File: src/rtl/key_scan_ctrl.sv
// 4x4 key matrix scanner with debounce, digit counting/lockout and clear strobe generation.
// Optional: define KEYCTRL_FKEY_CLEAR_EN to make key 15 act as a clear request instead of a digit.
module key_scan_ctrl #(
  parameter int SCAN_DIV   = 1000,
  parameter int DB_CYCLES  = 20000,
  parameter int MAX_DIGITS = 8
) (
  input  logic       clock,
  input  logic       reset,
  output logic [3:0] row_n,
  input  logic [3:0] col_n,
  input  logic       clear_req,
  output logic       key_in,
  output logic [3:0] key_val,
  output logic       clear,
  output logic [3:0] digits,
  output logic       full
);

  typedef enum logic [1:0] {SCAN, DEBOUNCE, EMIT, RELEASE} state_t;

  localparam logic [15:0] DWELL_LAST = 16'(SCAN_DIV - 1);
  localparam logic [19:0] DB_LAST    = 20'(DB_CYCLES - 1);
  localparam logic [3:0]  DIGITS_MAX = 4'(MAX_DIGITS);

  state_t      state_reg, state_next;
  logic [3:0]  col_meta_reg, col_sync_reg;
  logic [1:0]  row_reg, row_next;
  logic [1:0]  col_cap_reg, col_cap_next;
  logic [15:0] dwell_reg, dwell_next;
  logic [19:0] db_reg, db_next;
  logic        clear_req_reg;
  logic        key_in_reg, key_in_next;
  logic [3:0]  key_val_reg, key_val_next;
  logic        clear_reg, clear_next;
  logic [3:0]  digits_reg, digits_next;

  logic        clear_edge;
  logic        any_low;
  logic [1:0]  low_col;
  logic        fkey_hit;

  assign clear_edge = clear_req & ~clear_req_reg;
  assign any_low    = ~&col_sync_reg;

  // Lowest-index low column wins, so scan from the top down.
  always_comb begin
    low_col = 2'd0;
    for (int i = 3; i >= 0; i--) begin
      if (!col_sync_reg[i]) low_col = 2'(i);
    end
  end

`ifdef KEYCTRL_FKEY_CLEAR_EN
  assign fkey_hit = (state_reg == EMIT) && ({row_reg, col_cap_reg} == 4'hF);
`else
  assign fkey_hit = 1'b0;
`endif

  always_ff @(posedge clock or negedge reset) begin
    if (!reset) begin
      state_reg     <= SCAN;
      col_meta_reg  <= 4'hF;
      col_sync_reg  <= 4'hF;
      row_reg       <= 2'd0;
      col_cap_reg   <= 2'd0;
      dwell_reg     <= '0;
      db_reg        <= '0;
      clear_req_reg <= 1'b0;
      key_in_reg    <= 1'b0;
      key_val_reg   <= 4'd0;
      clear_reg     <= 1'b0;
      digits_reg    <= 4'd0;
    end else begin
      state_reg     <= state_next;
      col_meta_reg  <= col_n;
      col_sync_reg  <= col_meta_reg;
      row_reg       <= row_next;
      col_cap_reg   <= col_cap_next;
      dwell_reg     <= dwell_next;
      db_reg        <= db_next;
      clear_req_reg <= clear_req;
      key_in_reg    <= key_in_next;
      key_val_reg   <= key_val_next;
      clear_reg     <= clear_next;
      digits_reg    <= digits_next;
    end
  end

  always_comb begin
    state_next   = state_reg;
    row_next     = row_reg;
    col_cap_next = col_cap_reg;
    dwell_next   = dwell_reg;
    db_next      = db_reg;
    key_in_next  = 1'b0;
    key_val_next = key_val_reg;
    clear_next   = 1'b0;
    digits_next  = digits_reg;

    case (state_reg)
      SCAN: begin
        if (dwell_reg == DWELL_LAST) begin
          dwell_next = '0;
          if (any_low) begin
            col_cap_next = low_col;
            db_next      = '0;
            state_next   = DEBOUNCE;
          end else begin
            row_next = row_reg + 2'd1;
          end
        end else begin
          dwell_next = dwell_reg + 16'd1;
        end
      end
      DEBOUNCE: begin
        if (col_sync_reg[col_cap_reg]) begin
          dwell_next = '0;
          state_next = SCAN;
        end else if (db_reg == DB_LAST) begin
          state_next = EMIT;
        end else begin
          db_next = db_reg + 20'd1;
        end
      end
      EMIT: begin
        db_next    = '0;
        state_next = RELEASE;
        if (!full && !fkey_hit) begin
          key_in_next  = 1'b1;
          key_val_next = {row_reg, col_cap_reg};
          digits_next  = digits_reg + 4'd1;
        end
      end
      RELEASE: begin
        if (any_low) begin
          db_next = '0;
        end else if (db_reg == DB_LAST) begin
          dwell_next = '0;
          row_next   = row_reg + 2'd1;
          state_next = SCAN;
        end else begin
          db_next = db_reg + 20'd1;
        end
      end
      default: state_next = SCAN;
    endcase

    // A clear discards any digit being emitted in the same cycle.
    if (clear_edge || fkey_hit) begin
      clear_next   = 1'b1;
      key_in_next  = 1'b0;
      key_val_next = key_val_reg;
      digits_next  = 4'd0;
    end
  end

  assign row_n   = ~(4'b0001 << row_reg);
  assign key_in  = key_in_reg;
  assign key_val = key_val_reg;
  assign clear   = clear_reg;
  assign digits  = digits_reg;
  assign full    = (digits_reg == DIGITS_MAX);

endmodule

File: config.mk
export PLATFORM = ihp-sg13g2
export DESIGN_NAME = key_scan_ctrl
export DESIGN_NICKNAME = d
export VERILOG_FILES = /design/src/rtl/key_scan_ctrl.sv
export SDC_FILE = /design/constraint.sdc
export NUM_CORES = 1
export LEC_CHECK = 0
export BUFFER_PORTS_ARGS = -buffer_cell sg13g2_buf_1
export CORE_AREA = 18 18 161 164
export DETAILED_ROUTE_END_ITERATION = 10
export DIE_AREA = 0 0 179 182
export HOLD_SLACK_MARGIN = 0.03
export PLACE_DENSITY = 0.45
export RECOVER_POWER = 100
export REMOVE_ABC_BUFFERS = 1
export SETUP_SLACK_MARGIN = 0.4
export SLEW_MARGIN = 15
export SYNTH_ARGS = -nofsm -noshare
export SYNTH_HDL_FRONTEND = slang
export SYNTH_SLANG_ARGS = --single-unit
File: constraint.sdc
create_clock -name clock -period 1.2 [get_ports clock]
set_input_delay 0 -clock clock [delete_from_list [all_inputs] [get_ports clock]]
set_output_delay 0 -clock clock [all_outputs]
set_load 0.01 [all_outputs]
File: ihp-sg13g2_excerpts/config.mk
# Excerpt of ihp-sg13g2/config.mk
# A value set with ?= is a default, which the design's own settings replace.
export DONT_USE_CELLS += \
sg13g2_lgcp_1 \
sg13g2_sighold \
sg13g2_slgcp_1 \
sg13g2_dfrbp_2
export IO_PLACER_V ?= Metal2
export IO_PLACER_H ?= Metal3
export MIN_ROUTING_LAYER    ?= Metal2
export MAX_ROUTING_LAYER    ?= Metal5
File: ihp-sg13g2_excerpts/tech.lef
# Excerpt of ihp-sg13g2/lef/sg13g2_tech.lef
LAYER Metal1
  TYPE ROUTING ;
  DIRECTION HORIZONTAL ;
  PITCH 0.42 ;
  WIDTH 0.16 ;
END Metal1
LAYER Metal2
  TYPE ROUTING ;
  DIRECTION VERTICAL ;
  PITCH 0.48 ;
  WIDTH 0.20 ;
END Metal2
LAYER Metal3
  TYPE ROUTING ;
  DIRECTION HORIZONTAL ;
  PITCH 0.42 ;
  WIDTH 0.20 ;
END Metal3
LAYER Metal4
  TYPE ROUTING ;
  DIRECTION VERTICAL ;
  PITCH 0.48 ;
  WIDTH 0.20 ;
END Metal4
LAYER Metal5
  TYPE ROUTING ;
  DIRECTION HORIZONTAL ;
  PITCH 0.42 ;
  WIDTH 0.20 ;
END Metal5
# Excerpt of ihp-sg13g2/lef/sg13g2_stdcell.lef
SITE CoreSite
  CLASS CORE ;
  SIZE 0.48 BY 3.78 ;
END CoreSite
File: ihp-sg13g2_excerpts/setRC.tcl
# Excerpt of ihp-sg13g2/setRC.tcl
# kohm/um and pF/um, for estimates until the routed wires are extracted.
set_layer_rc -layer Metal2 -resistance 2.53519E-03 -capacitance 1.69121E-04
set_layer_rc -layer Metal3 -resistance 1.54329E-03 -capacitance 1.82832E-04
set_layer_rc -layer Metal4 -resistance 6.31424E-04 -capacitance 1.66454E-04
set_layer_rc -layer Metal5 -resistance 6.84051E-04 -capacitance 8.57431E-05
set_wire_rc -signal -resistance 2.07259E-03 -capacitance 1.73072E-04
set_wire_rc -clock -resistance 2.48603E-03 -capacitance 1.44812E-04
File: ihp-sg13g2_excerpts/cells.lib
/* An excerpt, not the whole library; the values are those that the flow read. Cells: for some kinds
   of gate, the type with the most instances after synthesis (run 1). It also covers part of the
   worst setup path after layout (run 1). Delay tables are given for some arcs of that path, cut to
   the rows and columns near its slews and loads. Of an arc's conditions, only those that set its
   delay on the path are kept. Other cells, attributes and tables are omitted. */
/* ihp-sg13g2/lib/sg13g2_stdcell_typ_1p20V_25C.lib */
library (sg13g2_stdcell_typ_1p20V_25C) {
  delay_model : table_lookup;
  capacitive_load_unit (1,pf);
  leakage_power_unit : "1pW";
  time_unit : "1ns";
  voltage_unit : "1V";
  nom_temperature : 25;
  nom_voltage : 1.2;
  operating_conditions (sg13g2_stdcell_typ_1p20V_25C) {
    process : 1;
    temperature : 25;
    voltage : 1.2;
  }
  lu_table_template (TIMING_DELAY_7x7ds1) {
    variable_1 : input_net_transition;
    variable_2 : total_output_net_capacitance;
  }
  cell (sg13g2_a21oi_2) {
    area : 14.5152;
    pin (Y) {
      direction : "output";
      function : "!((A1*A2)+B1)";
      max_capacitance : 0.6;
      timing () {
        related_pin : "A2";
        timing_sense : negative_unate;
        timing_type : combinational;
        cell_fall (TIMING_DELAY_7x7ds1) {
          index_1 ("0.0186, 0.0966");
          index_2 ("0.001, 0.0468, 0.078");
          values ( \
            "0.0407251, 0.137925, 0.202065", \
            "0.0687005, 0.175312, 0.239961" \
          );
        }
      }
    }
    pin (A1) {
      direction : "input";
      capacitance : 0.00581304;
    }
    pin (A2) {
      direction : "input";
      capacitance : 0.00608028;
    }
    pin (B1) {
      direction : "input";
      capacitance : 0.00564011;
    }
  }
  cell (sg13g2_and4_2) {
    area : 16.3296;
    pin (X) {
      direction : "output";
      function : "(A*B*C*D)";
      max_capacitance : 0.6;
      timing () {
        related_pin : "D";
        timing_sense : positive_unate;
        timing_type : combinational;
        cell_rise (TIMING_DELAY_7x7ds1) {
          index_1 ("0.0966, 0.174");
          index_2 ("0.001, 0.0468, 0.078");
          values ( \
            "0.1966, 0.295924, 0.343739", \
            "0.218312, 0.318436, 0.366087" \
          );
        }
      }
    }
    pin (A) {
      direction : "input";
      capacitance : 0.00237367;
    }
    pin (B) {
      direction : "input";
      capacitance : 0.00249258;
    }
    pin (C) {
      direction : "input";
      capacitance : 0.00249039;
    }
    pin (D) {
      direction : "input";
      capacitance : 0.0024971;
    }
  }
  cell (sg13g2_buf_2) {
    area : 9.072;
    pin (X) {
      direction : "output";
      function : "A";
      max_capacitance : 0.6;
      timing () {
        related_pin : "A";
        timing_sense : positive_unate;
        timing_type : combinational;
        cell_fall (TIMING_DELAY_7x7ds1) {
          index_1 ("0.0186, 0.0966, 0.174");
          index_2 ("0.001, 0.0468, 0.078");
          values ( \
            "0.0610477, 0.122568, 0.157706", \
            "0.0973287, 0.160149, 0.195372", \
            "0.121182, 0.185907, 0.221283" \
          );
        }
      }
    }
    pin (A) {
      direction : "input";
      capacitance : 0.00261926;
    }
  }
  cell (sg13g2_dfrbpq_1) {
    area : 48.9888;
    cell_leakage_power : 510.516;
    pin (Q) {
      direction : "output";
      function : "IQ";
      max_capacitance : 0.3;
    }
    pin (CLK) {
      direction : "input";
      capacitance : 0.00276968;
    }
    pin (D) {
      direction : "input";
      capacitance : 0.00141962;
    }
    pin (RESET_B) {
      direction : "input";
      capacitance : 0.00508666;
    }
    ff (IQ,IQN) {
      clear : "RESET_B'";
      clocked_on : "CLK";
      next_state : "D";
    }
  }
  cell (sg13g2_dfrbpq_2) {
    area : 50.8032;
    pin (Q) {
      direction : "output";
      function : "IQ";
      max_capacitance : 0.6;
      timing () {
        related_pin : "CLK";
        timing_sense : non_unate;
        timing_type : rising_edge;
        cell_fall (TIMING_DELAY_7x7ds1) {
          index_1 ("0.0186, 0.0966, 0.174");
          index_2 ("0.001, 0.0468");
          values ( \
            "0.166796, 0.229169", \
            "0.204373, 0.266674", \
            "0.229688, 0.291984" \
          );
        }
      }
    }
    pin (CLK) {
      direction : "input";
      capacitance : 0.00277906;
    }
    pin (D) {
      direction : "input";
      capacitance : 0.00142328;
    }
    pin (RESET_B) {
      direction : "input";
      capacitance : 0.00513072;
    }
    ff (IQ,IQN) {
      clear : "RESET_B'";
      clocked_on : "CLK";
      next_state : "D";
    }
  }
  cell (sg13g2_inv_1) {
    area : 5.4432;
    cell_leakage_power : 63.0032;
    pin (Y) {
      direction : "output";
      function : "!(A)";
      max_capacitance : 0.3;
    }
    pin (A) {
      direction : "input";
      capacitance : 0.00286745;
    }
  }
  cell (sg13g2_mux2_1) {
    area : 18.144;
    pin (X) {
      direction : "output";
      function : "(!S*A0)+(S*A1)";
      max_capacitance : 0.3;
      timing () {
        related_pin : "S";
        timing_sense : negative_unate;
        timing_type : combinational;
        when : "(A0 * !A1)";
        cell_rise (TIMING_DELAY_7x7ds1) {
          index_1 ("0.0186, 0.0966");
          index_2 ("0.001, 0.0234");
          values ( \
            "0.115562, 0.184804", \
            "0.148863, 0.218209" \
          );
        }
      }
    }
    pin (A0) {
      direction : "input";
      capacitance : 0.00278055;
    }
    pin (A1) {
      direction : "input";
      capacitance : 0.00288461;
    }
    pin (S) {
      direction : "input";
      capacitance : 0.00505031;
    }
  }
  cell (sg13g2_nand3_1) {
    area : 9.072;
    cell_leakage_power : 87.1848;
    pin (Y) {
      direction : "output";
      function : "!(A*B*C)";
      max_capacitance : 0.3;
    }
    pin (A) {
      direction : "input";
      capacitance : 0.00287977;
    }
    pin (B) {
      direction : "input";
      capacitance : 0.00300949;
    }
    pin (C) {
      direction : "input";
      capacitance : 0.00297917;
    }
  }
  cell (sg13g2_nor4_2) {
    area : 21.7728;
    pin (Y) {
      direction : "output";
      function : "!(A+B+C+D)";
      max_capacitance : 0.6;
      timing () {
        related_pin : "A";
        timing_sense : negative_unate;
        timing_type : combinational;
        cell_rise (TIMING_DELAY_7x7ds1) {
          index_1 ("0.0186, 0.0966");
          index_2 ("0.001, 0.0468");
          values ( \
            "0.111204, 0.386114", \
            "0.13666, 0.41212" \
          );
        }
      }
    }
    pin (A) {
      direction : "input";
      capacitance : 0.00575888;
    }
    pin (B) {
      direction : "input";
      capacitance : 0.00571716;
    }
    pin (C) {
      direction : "input";
      capacitance : 0.00567206;
    }
    pin (D) {
      direction : "input";
      capacitance : 0.00553397;
    }
  }
  cell (sg13g2_o21ai_1) {
    area : 9.072;
    cell_leakage_power : 126.64;
    pin (Y) {
      direction : "output";
      function : "!((A1+A2)*B1)";
      max_capacitance : 0.3;
    }
    pin (A1) {
      direction : "input";
      capacitance : 0.00337155;
    }
    pin (A2) {
      direction : "input";
      capacitance : 0.0033406;
    }
    pin (B1) {
      direction : "input";
      capacitance : 0.00320963;
    }
  }
  cell (sg13g2_or4_1) {
    area : 14.5152;
    pin (X) {
      direction : "output";
      function : "(A+B+C+D)";
      max_capacitance : 0.3;
      timing () {
        related_pin : "C";
        timing_sense : positive_unate;
        timing_type : combinational;
        cell_fall (TIMING_DELAY_7x7ds1) {
          index_1 ("0.0186, 0.0966");
          index_2 ("0.001, 0.0234");
          values ( \
            "0.166238, 0.252877", \
            "0.191865, 0.279143" \
          );
        }
      }
    }
    pin (A) {
      direction : "input";
      capacitance : 0.00258785;
    }
    pin (B) {
      direction : "input";
      capacitance : 0.00249715;
    }
    pin (C) {
      direction : "input";
      capacitance : 0.00246439;
    }
    pin (D) {
      direction : "input";
      capacitance : 0.00238229;
    }
  }
}
Cells and area after synthesis (run 1), for the excerpt's cell types:

Instances and area
* dfrbpq_1: number 61, total area 2988.3 sq um
* nand3_1: number 37, total area 335.7 sq um
* inv_1: number 32, total area 174.2 sq um
* o21ai_1: number 30, total area 272.2 sq um
* mux2_1: number 15, total area 272.2 sq um
* or4_1: number 8, total area 116.1 sq um
* buf_2: number 6, total area 54.4 sq um
* nor4_2: number 4, total area 87.1 sq um
* a21oi_2: number 2, total area 29.0 sq um
* types not in the excerpt (23): number 171, total area 1714.2 sq um
* all cells: number 366, total area 6043.4 sq um

Slew, load and delay along the final worst setup path (run 1):

Loads are pin plus wire capacitance. Wire resistance can move a delay away from a plain table lookup.

* kind: reg2reg
* launch clock arrival: 0.2908 ns

Arcs
* dfrbpq_2: arc CLK -> Q, transitions rise -> fall, input wire delay 0.0000 ns, input slew 0.0276 ns, output load 0.0138 pF, arc delay 0.1885 ns, arrival at the output 0.4793 ns
* nor4_2: arc A -> Y, transitions fall -> rise, input wire delay 0.0002 ns, input slew 0.0342 ns, output load 0.0140 pF, arc delay 0.1940 ns, arrival at the output 0.6734 ns
* and4_2: arc D -> X, transitions rise -> rise, input wire delay 0.0002 ns, input slew 0.1716 ns, output load 0.0157 pF, arc delay 0.2497 ns, arrival at the output 0.9234 ns
* a21oi_2: arc A2 -> Y, transitions rise -> fall, input wire delay 0.0002 ns, input slew 0.0656 ns, output load 0.0323 pF, arc delay 0.1273 ns, arrival at the output 1.0509 ns
* buf_2: arc A -> X, transitions fall -> fall, input wire delay 0.0010 ns, input slew 0.1298 ns, output load 0.0095 pF, arc delay 0.1194 ns, arrival at the output 1.1712 ns
* or4_1: arc C -> X, transitions fall -> fall, input wire delay 0.0000 ns, input slew 0.0311 ns, output load 0.0076 pF, arc delay 0.1957 ns, arrival at the output 1.3670 ns
* mux2_1: arc S -> X, transitions fall -> rise, input wire delay 0.0001 ns, input slew 0.0554 ns, output load 0.0038 pF, arc delay 0.1399 ns, arrival at the output 1.5069 ns

* arrival time: 1.5069 ns
* data required time: 1.3719 ns
* slack: -0.1351 ns

==> results.ini, run 1 <==
[outcome]
outcome=complete, but fails checks
violations=max-fanout violations, negative setup slack

[sta]
fin_ws_ns=-0.135
period_minus_slack_ns=1.34
fmax_mhz=749
drv_fanout=1
slew_viol_final=0
setup_violations=40
worst_pin_slew_ns=0.247
hold_ws_ns=0.00623
rsz0062_at_grt=true
skew_ns=0.00224
min_period_over_period=1.11
max_slew_margin=0.901
finalHoldViolCount=0

[critical_path]
max_stage_delay_ns=0.25
crit_chain=nor4_2 > and4_2 > a21oi_2 > buf_2 > or4_1 > mux2_1
start_kind=register
regToRegStartpoint=dwell_reg[12]
path_class=register to register
r2r-end=db_reg[12]
rrSetupSlack_ns=-0.14
cp_data_arrival_time_ns=1.51
crit_family=simple AND/OR/NAND/NOR gates
worst_setup_path_end_kind=register
critPathMaxFanout=7
cp.depth=6
worstRegToRegCells=6
cp_slowest_cell=and4_2
cp_data_required_time_ns=1.37
critPathBufInv=1

[logic_synthesis]
syn-instance-count=366
yosys_warnings=1
yosysMostFrequentCell=dfrbpq_1
synth_area_leaders=dfrbpq_1, nand3_1, mux2_1
ys.flop_type=dfrbpq_1
synth_seq_cells=61
synth.avg_cell_area_um2=16.5
yosysSeqAreaShare=0.494
synth_top_area_cell=dfrbpq_1
ys_top_cells_by_count=dfrbpq_1, nand3_1, inv_1
synth_cell_types=32
netlist_area_mm2=0.00604
netlist.area_leader.share=0.494

[cells_and_area]
area_growth_pct=48.1
antenna_cells=0
seqCellArea_mm2=0.00300
largest_reg_flops=20
multi_input_area_mm2=0.00292
drive_gt1_frac=0.228
nNetsFinal=593
fillCellCount=1231

[detailed_routing]
route.layer.metal2.wl_um=7240
wl_per_cell_um=23.0
drt-pass1-iter-count=6
drt.antenna.violating_nets=0
drc=0
route.metal3.wl_um=5960
vias=3389
wl_metal4_um=304
drt_iter0_markers=134
routed_wirelength_um=13500
avgViaCountPerCell=5.77

[flow_run]
drv_cap=0

[place]
dpl.hpwl_um=9590
finalWeightedCongestion=0.460
io_buffers=21

[global_route]
grt_pass1_wl_um=21200
grt_usage=0.0572
gr-total-overflow=0
grt_pass1_vias=3352
antenna_found_initial=0
grt_max_degree=17

[cts]
clk_pin_slew_ns=0.03
clockBufferDepth=2
cts_max_level=4
cts_tree=done
cts_buffers=17
clock_latency_ns=0.29
cts.sinks=61
root_buffer=buf_8

[die]
nWellTaps=0
core_area_mm2=0.0205
die_w_um=179
dieArea_mm2=0.0326
start_util=0.295
pin_count=22
std_cell_rows=38
die_h_um=182

[power]
peakVddDrop_v=0.00740
power_mw=5.61
leakage_nw=788
powerDensity_mw_per_mm2=627

[min_path]
hold_class=input port to async pin

[worst register-to-register path: cells and delay by family (launching register included)]
family,cells,stage delay [ns]
mux,1,0.14
flops,1,0.19
simple gates,3,0.64
compound gates,1,0.13
buf+inv,1,0.12
[per-layer routing]
metal	GRT usage	share of wire	vias up
Metal5	0	0	-
Metal4	0.000271	0.023	0
Metal3	0.0915	0.44	64
Metal2	0.142	0.54	1508
Metal1	-	-	1817
[per-stage QoR]
stage / TNS (ns) / util / worst slack (ns) / cells / instance area (µm²)
2_1_floorplan: -5.49 / - / -0.318 / 350 / 5860
6_report: -2.77 / 0.437 / -0.135 / 587 / 8950
4_1_cts: -2.66 / 0.419 / -0.133 / 566 / 8590
3_3_place_gp: -4.70 / 0.348 / -0.214 / 509 / 7130
3_5_place_dp: -4.52 / 0.348 / -0.194 / 509 / 7130
5_1_grt: -6.45 / 0.437 / -0.209 / 587 / 8950
[worst max-delay path by stage]
stage	startpoint	endpoint	slack (ns)
final	dwell_reg[12]	db_reg[12]	-0.14
after global routing	db_reg[1]	dwell_reg[15]	-0.21
after CTS	dwell_reg[13]	db_reg[12]	-0.13
after detailed placement	col_cap_reg[1]	db_reg[3]	-0.19
after global placement	col_cap_reg[1]	db_reg[1]	-0.21
after floorplan	state_reg[0]	dwell_reg[10]	-0.32
[layout by cell type (no fill, tap or decap), types with 5 or more instances in the layout]
master	count
a21o_1	8
a21oi_1	8
a21oi_2	10
a22oi_1	10
and2_1	6
buf_1	151
buf_16	17
buf_2	36
buf_4	5
buf_8	20
dfrbpq_1	52
dfrbpq_2	9
dlygate4sd3_1	5
inv_1	32
mux2_1	15
nand2_1	16
nand2_2	6
nand3_1	37
nand4_1	15
nor2_1	13
nor3_1	15
nor3_2	10
nor4_2	10
o21ai_1	30
or3_1	6
or4_1	8
[where the power goes]
group | total (mW) | internal, mW | switching, mW
Clock | 2.77 | 2.00 | 0.776
Sequential | 2.75 | 2.75 | 0.00408
Combinational | 0.0833 | 0.0341 | 0.0491
Total | 5.61 | 4.78 | 0.829
[logic make-up (layout without fill, tap and decap cells)]
group                  after synthesis  in the layout  share of synthesized area
multiplexers                        15             15                     0.0450
flip-flops                          61             61                      0.494
buffers and inverters               48            269                     0.0588
AND/OR/NAND/NOR                    168            168                      0.274
AO/OA/AOI/OAI                       69             69                      0.116
XOR/XNOR                             5              5                     0.0120
[final cells by class]
class	count	share of cell area
clock inverters	3	0.00182
repair buffers	217	0.231
flip-flops and latches	61	0.336
clock buffers	17	0.0837
inverters	32	0.0209
multi-input cells	257	0.326
[what timing repair did]
item | in CTS | in global routing
endpoints found under the hold margin | 6 | 0
setup buffers | 32 | 21
setup endpoints to repair | 52 | 52
hold buffers | 5 | 0
pin swaps | 41 | 31
gates resized for setup | 69 | 45
Power figures use the tool's default switching activity.
==> run 2, diff against run 1 <==
--- a/config.mk
+++ b/config.mk
@@ -6,11 +6,11 @@
 export NUM_CORES = 1
 export LEC_CHECK = 0
 export BUFFER_PORTS_ARGS = -buffer_cell sg13g2_buf_1
-export CORE_AREA = 18 18 161 164
+export CORE_AREA = 18 18 125 128
 export DETAILED_ROUTE_END_ITERATION = 10
-export DIE_AREA = 0 0 179 182
+export DIE_AREA = 0 0 143 146
 export HOLD_SLACK_MARGIN = 0.03
-export PLACE_DENSITY = 0.45
+export PLACE_DENSITY = 0.74
 export RECOVER_POWER = 100
 export REMOVE_ABC_BUFFERS = 1
 export SETUP_SLACK_MARGIN = 0.4
==> run 2 against run 1 <==
Against the previous run: the run still ends with max-fanout violations, negative setup slack unresolved; first-iteration DRC count grew to 3.0 times the previous value; maximum frequency is 0.23% higher; clock skew is 0.0050 ns higher; critical path depth stayed put; die area is 36% lower; register-to-register slack hardly changed; critical endpoint unchanged; highest routed layer is now Metal5.
==> results.ini, run 2 (synthesis gave the netlist of run 1 again) <==
[outcome]
outcome=complete, but fails checks
violations=max-fanout violations, negative setup slack

[critical_path]
cp_data_required_time_ns=1.41
r2r-end=db_reg[12]
start_kind=register
regToRegStartpoint=dwell_reg[10]
cp_data_arrival_time_ns=1.54
worst_setup_path_end_kind=register
path_class=register to register
critPathCapture=db_reg[12]
rrSetupSlack_ns=-0.13
cp-startpoint=dwell_reg[10]
worstRegToRegCells=6
critPathMaxFanout=7

[global_route]
grt_max_degree=17
grt_pass1_wl_um=21200
grt_usage=0.0889
antenna_found_initial=0
grt_pass1_vias=3452
gr-total-overflow=0

[cts]
cts_max_level=4
cts_buffers=17
cts_tree=done
clockBufferDepth=2
clk_pin_slew_ns=0.03
cts.sinks=61
clock_latency_ns=0.34
root_buffer=buf_4

[die]
pin_count=22
nWellTaps=0
die_h_um=146
dieArea_mm2=0.0209
die_w_um=143
core_area_mm2=0.0113
start_util=0.536
std_cell_rows=28

[cells_and_area]
antenna_cells=0
nNetsFinal=585
mostFrequentLayoutCells=buf_1, dfrbpq_1, nand3_1, buf_2, inv_1
final_common_cell=buf_1
drive_gt1_frac=0.207
area_growth_pct=38.6
fin_area_mm2=0.00838
fillCellCount=478
largest_reg_flops=20
utilization=0.743

[detailed_routing]
drc=0
drt_iter0_markers=396
routed_wirelength_um=13500
route.metal3.wl_um=5440
drt.antenna.violating_nets=0
vias=3569
wl_per_cell_um=23.3
wl_metal4_um=943
avgViaCountPerCell=6.16
route.layer.metal2.wl_um=7090
drt-pass1-iter-count=5

[sta]
skew_ns=0.00723
min_period_over_period=1.11
rsz0062_at_grt=true
drv_fanout=1
worst_pin_slew_ns=0.252
period_minus_slack_ns=1.33
max_slew_margin=0.900
slew_viol_final=0
finalSetupTns_ns=-2.24
setup_violations=38
fin_ws_ns=-0.132
fmax_mhz=751
finalHoldViolCount=0

[place]
io_buffers=21
finalWeightedCongestion=0.469
placed_area_mm2=0.00706
dpl.hpwl_um=8940

[power]
power_mw=4.43
peakVddDrop_v=0.00696
powerDensity_mw_per_mm2=529
leakage_nw=246

[min_path]
hold_class=input port to register

[flow_run]
drv_cap=0

## run 2: changes by cell type in the layout (fill, tap and decap cells not counted), moves of 2 or more
cell / change
a21oi_1: +2
nor2_1: -3
nor4_1: +2
nor4_2: -2
nor3_2: -2
a21oi_2: -2
buf_8: +6
nor2_2: +3
buf_16: -15
buf_1: +2
nor3_1: +2
## run 2: area by class of cell
type / instances / area (µm²) / share of cell area
timing repair buffer: 209 / 1900 / 0.226
multi-input combinational: 257 / 2880 / 0.344
clock buffer: 17 / 392 / 0.0468
sequential: 61 / 3000 / 0.359
inverter: 32 / 181 / 0.0217
clock inverter: 3 / 16.3 / 0.00195
## run 2: stage by stage
stage | hold WS (ns) | setup WS, ns | instances
6_report | 0.120 | -0.132 | 579
4_1_cts | 0.112 | -0.0979 | 566
3_3_place_gp | 0.0963 | -0.111 | 500
5_1_grt | 0.0969 | -0.242 | 579
2_1_floorplan | 0.0322 | -0.318 | 350
3_5_place_dp | 0.0991 | -0.123 | 500
## run 2: report_power, final
group | switching (mW) | total [mW] | internal (mW)
registers | 0.00289 | 2.75 | 2.74
clock network | 0.585 | 1.60 | 1.01
logic | 0.0473 | 0.0840 | 0.0366
## run 2: timing repair
action,CTS,global route
endpoints found under the hold margin,10,0
hold buffers,6,0
pin swaps,43,26
setup buffers,40,13
resized for setup,59,42
endpoints found under the setup margin,52,56
## run 2: worst min path at each step
stage | start | endpoint | slack, ns | depth (start not counted)
after floorplan | clear_req | clear_req_reg | 0.03 | 0
after CTS | col_n[1] | col_meta_reg[1] | 0.11 | 3
after detailed placement | clear_req | clear_req_reg | 0.1 | 1
after global routing | col_n[0] | col_meta_reg[0] | 0.1 | 3
after global placement | clear_req | clear_req_reg | 0.1 | 1
final | col_n[0] | col_meta_reg[0] | 0.12 | 3
## run 2: routing by layer
layer	track usage	share of wire	vias to the layer above
Metal1	-	-	1802
Metal2	0.233	0.53	1620
Metal3	0.132	0.40	145
Metal4	0.000650	0.070	2
Metal5	0	0.00030	-
## run 2: worst max-delay path, stage by stage, from the launching register on
cell      delay (ns)
dfrbpq_2        0.19
nor4_2          0.18
and4_2          0.23
a21oi_2         0.14
buf_2           0.12
or4_1           0.18
mux2_1          0.15
==> run 3, diff against run 2 <==
--- a/config.mk
+++ b/config.mk
@@ -10,7 +10,7 @@
 export DETAILED_ROUTE_END_ITERATION = 10
 export DIE_AREA = 0 0 143 146
 export HOLD_SLACK_MARGIN = 0.03
-export PLACE_DENSITY = 0.74
+export PLACE_DENSITY = 0.82
 export RECOVER_POWER = 100
 export REMOVE_ABC_BUFFERS = 1
 export SETUP_SLACK_MARGIN = 0.4
==> run 3 against run 2 <==
Against the previous run: the run still ends with max-fanout violations, negative setup slack unresolved; sequential share of layout area down 0.16 points; critical path depth up 2; clock skew increased by 0.0037 ns; combinational power up 4.9%; wire length grew 14%; via count rose by 6.4%; worst setup slack got worse by 0.083 ns; final area increased by 1.0%; clock power about the same; critical path type unchanged; critical endpoint is now col_cap_reg[0]; largest power group unchanged.
==> results.ini, run 3 (synthesis gave the netlist of run 1 again) <==
[cts]
cts.sinks=61
cts_tree=done
clock_latency_ns=0.34
cts_max_level=4
clockBufferDepth=2
cts_buffers=17
clk_pin_slew_ns=0.03
root_buffer=buf_4

[power]
leakage_nw=251
power_mw=4.45
powerDensity_mw_per_mm2=526
peakVddDrop_v=0.00743

[sta]
worst_pin_slew_ns=0.256
period_minus_slack_ns=1.42
fmax_mhz=707
slew_viol_final=0
setup_violations=41
min_period_over_period=1.18
finalHoldViolCount=0
hold_ws_ns=0.129
max_slew_margin=0.898
rsz0062_at_grt=true
drv_fanout=1
fin_ws_ns=-0.215
skew_ns=0.0109

[global_route]
grt_max_degree=17
grt_usage=0.0864
antenna_found_initial=0
grt_pass1_vias=3300
grt_pass1_wl_um=20600
gr-total-overflow=0

[critical_path]
worst_setup_path_end_kind=register
critPathMaxFanout=4
cp_data_required_time_ns=1.39
start_kind=register
cp_data_arrival_time_ns=1.60
path_class=register to register

[place]
place_inst=489
dpl.hpwl_um=9060
finalWeightedCongestion=0.483
io_buffers=21
post-place-ws_ns=-0.150
placed_area_mm2=0.00694

[detailed_routing]
vias=3799
drc=0
drt.antenna.violating_nets=0
route.layer.metal2.wl_um=7770
wl_per_cell_um=27.1
drt_iter0_markers=371
highest_layer=Metal5
route.metal3.wl_um=5900
avgViaCountPerCell=6.71
routed_wirelength_um=15300
wl_metal4_um=1670
drt-pass1-iter-count=5

[die]
die_w_um=143
nWellTaps=0
pin_count=22
start_util=0.536
std_cell_rows=28
die_h_um=146
dieArea_mm2=0.0209
core_area_mm2=0.0113

[outcome]
outcome=complete, but fails checks
violations=max-fanout violations, negative setup slack

[cells_and_area]
fin_area_mm2=0.00846
antenna_cells=0
largest_reg_flops=20
layout.cells.non_filler=566
mostFrequentLayoutCells=buf_1, dfrbpq_1, nand3_1, buf_8, inv_1
drive_gt1_frac=0.239
final_common_cell=buf_1
area_growth_pct=40.0
nNetsFinal=572

[flow_run]
drv_cap=0

[min_path]
hold_class=input port to register

==> run 3: path summary, 6_finish.rpt <==
| check | start | to | slack (ns) | cells past startpoint |
|---|---|---|---|---|
| setup / recovery | dwell_reg[11] | col_cap_reg[0] | -0.22 | 8 |
| setup reg to reg | dwell_reg[11] | col_cap_reg[0] | -0.22 | 8 |
| max in group asynchronous | reset | clear | 0.32 | 4 |
| hold reg to reg | col_meta_reg[1] | col_sync_reg[1] | 0.19 | 0 |
| hold / removal | col_n[0] | col_meta_reg[0] | 0.13 | 3 |
| min in group asynchronous | reset | col_sync_reg[1] | 0.33 | 2 |
==> run 3: routing by layer <==
| metal | vias up | global-route usage |
|---|---|---|
| Metal4 | 2 | 0.00455 |
| Metal5 | - | 0 |
| Metal1 | 1781 | - |
| Metal2 | 1732 | 0.226 |
| Metal3 | 284 | 0.125 |
==> run 3: where the power goes <==
part / switching [mW] / total, mW / internal, mW
clock network: 0.599 / 1.61 / 1.01
registers: 0.00474 / 2.75 / 2.75
logic: 0.0515 / 0.0881 / 0.0365
total: 0.656 / 4.45 / 3.80
==> run 3: stage by stage <==
step                utilization  setup TNS [ns]
floorplan                     -           -5.49
global placement          0.616           -2.00
detailed placement        0.616           -3.36
CTS                       0.710           -1.02
global route              0.750           -5.28
finish                    0.750           -2.60
==> run 3: repair_timing <==
action,4_1_cts,5_1_grt
endpoints found under the hold margin,10,0
pin swaps,49,40
hold buffers,6,0
endpoints found under the setup margin,54,62
setup buffers,25,26
resized for setup,73,47
==> run 3: layout make-up <==
| type | count | area [µm²] |
|---|---|---|
| clock inverters | 3 | 16.3 |
| repair buffers | 196 | 1900 |
| clock buffers | 17 | 392 |
| multi-input cells | 257 | 2940 |
| inverters | 32 | 192 |
| fillers | 443 | 2820 |
| flip-flops and latches | 61 | 3020 |
==> run 3: worst max-delay path, stage by stage (launching register included) <==
cell      delay, ns
dfrbpq_1       0.19
nor4_2         0.18
buf_2          0.13
buf_1          0.07
nand4_1        0.13
buf_4          0.13
nor3_2         0.17
o21ai_1        0.12
a22oi_1        0.14
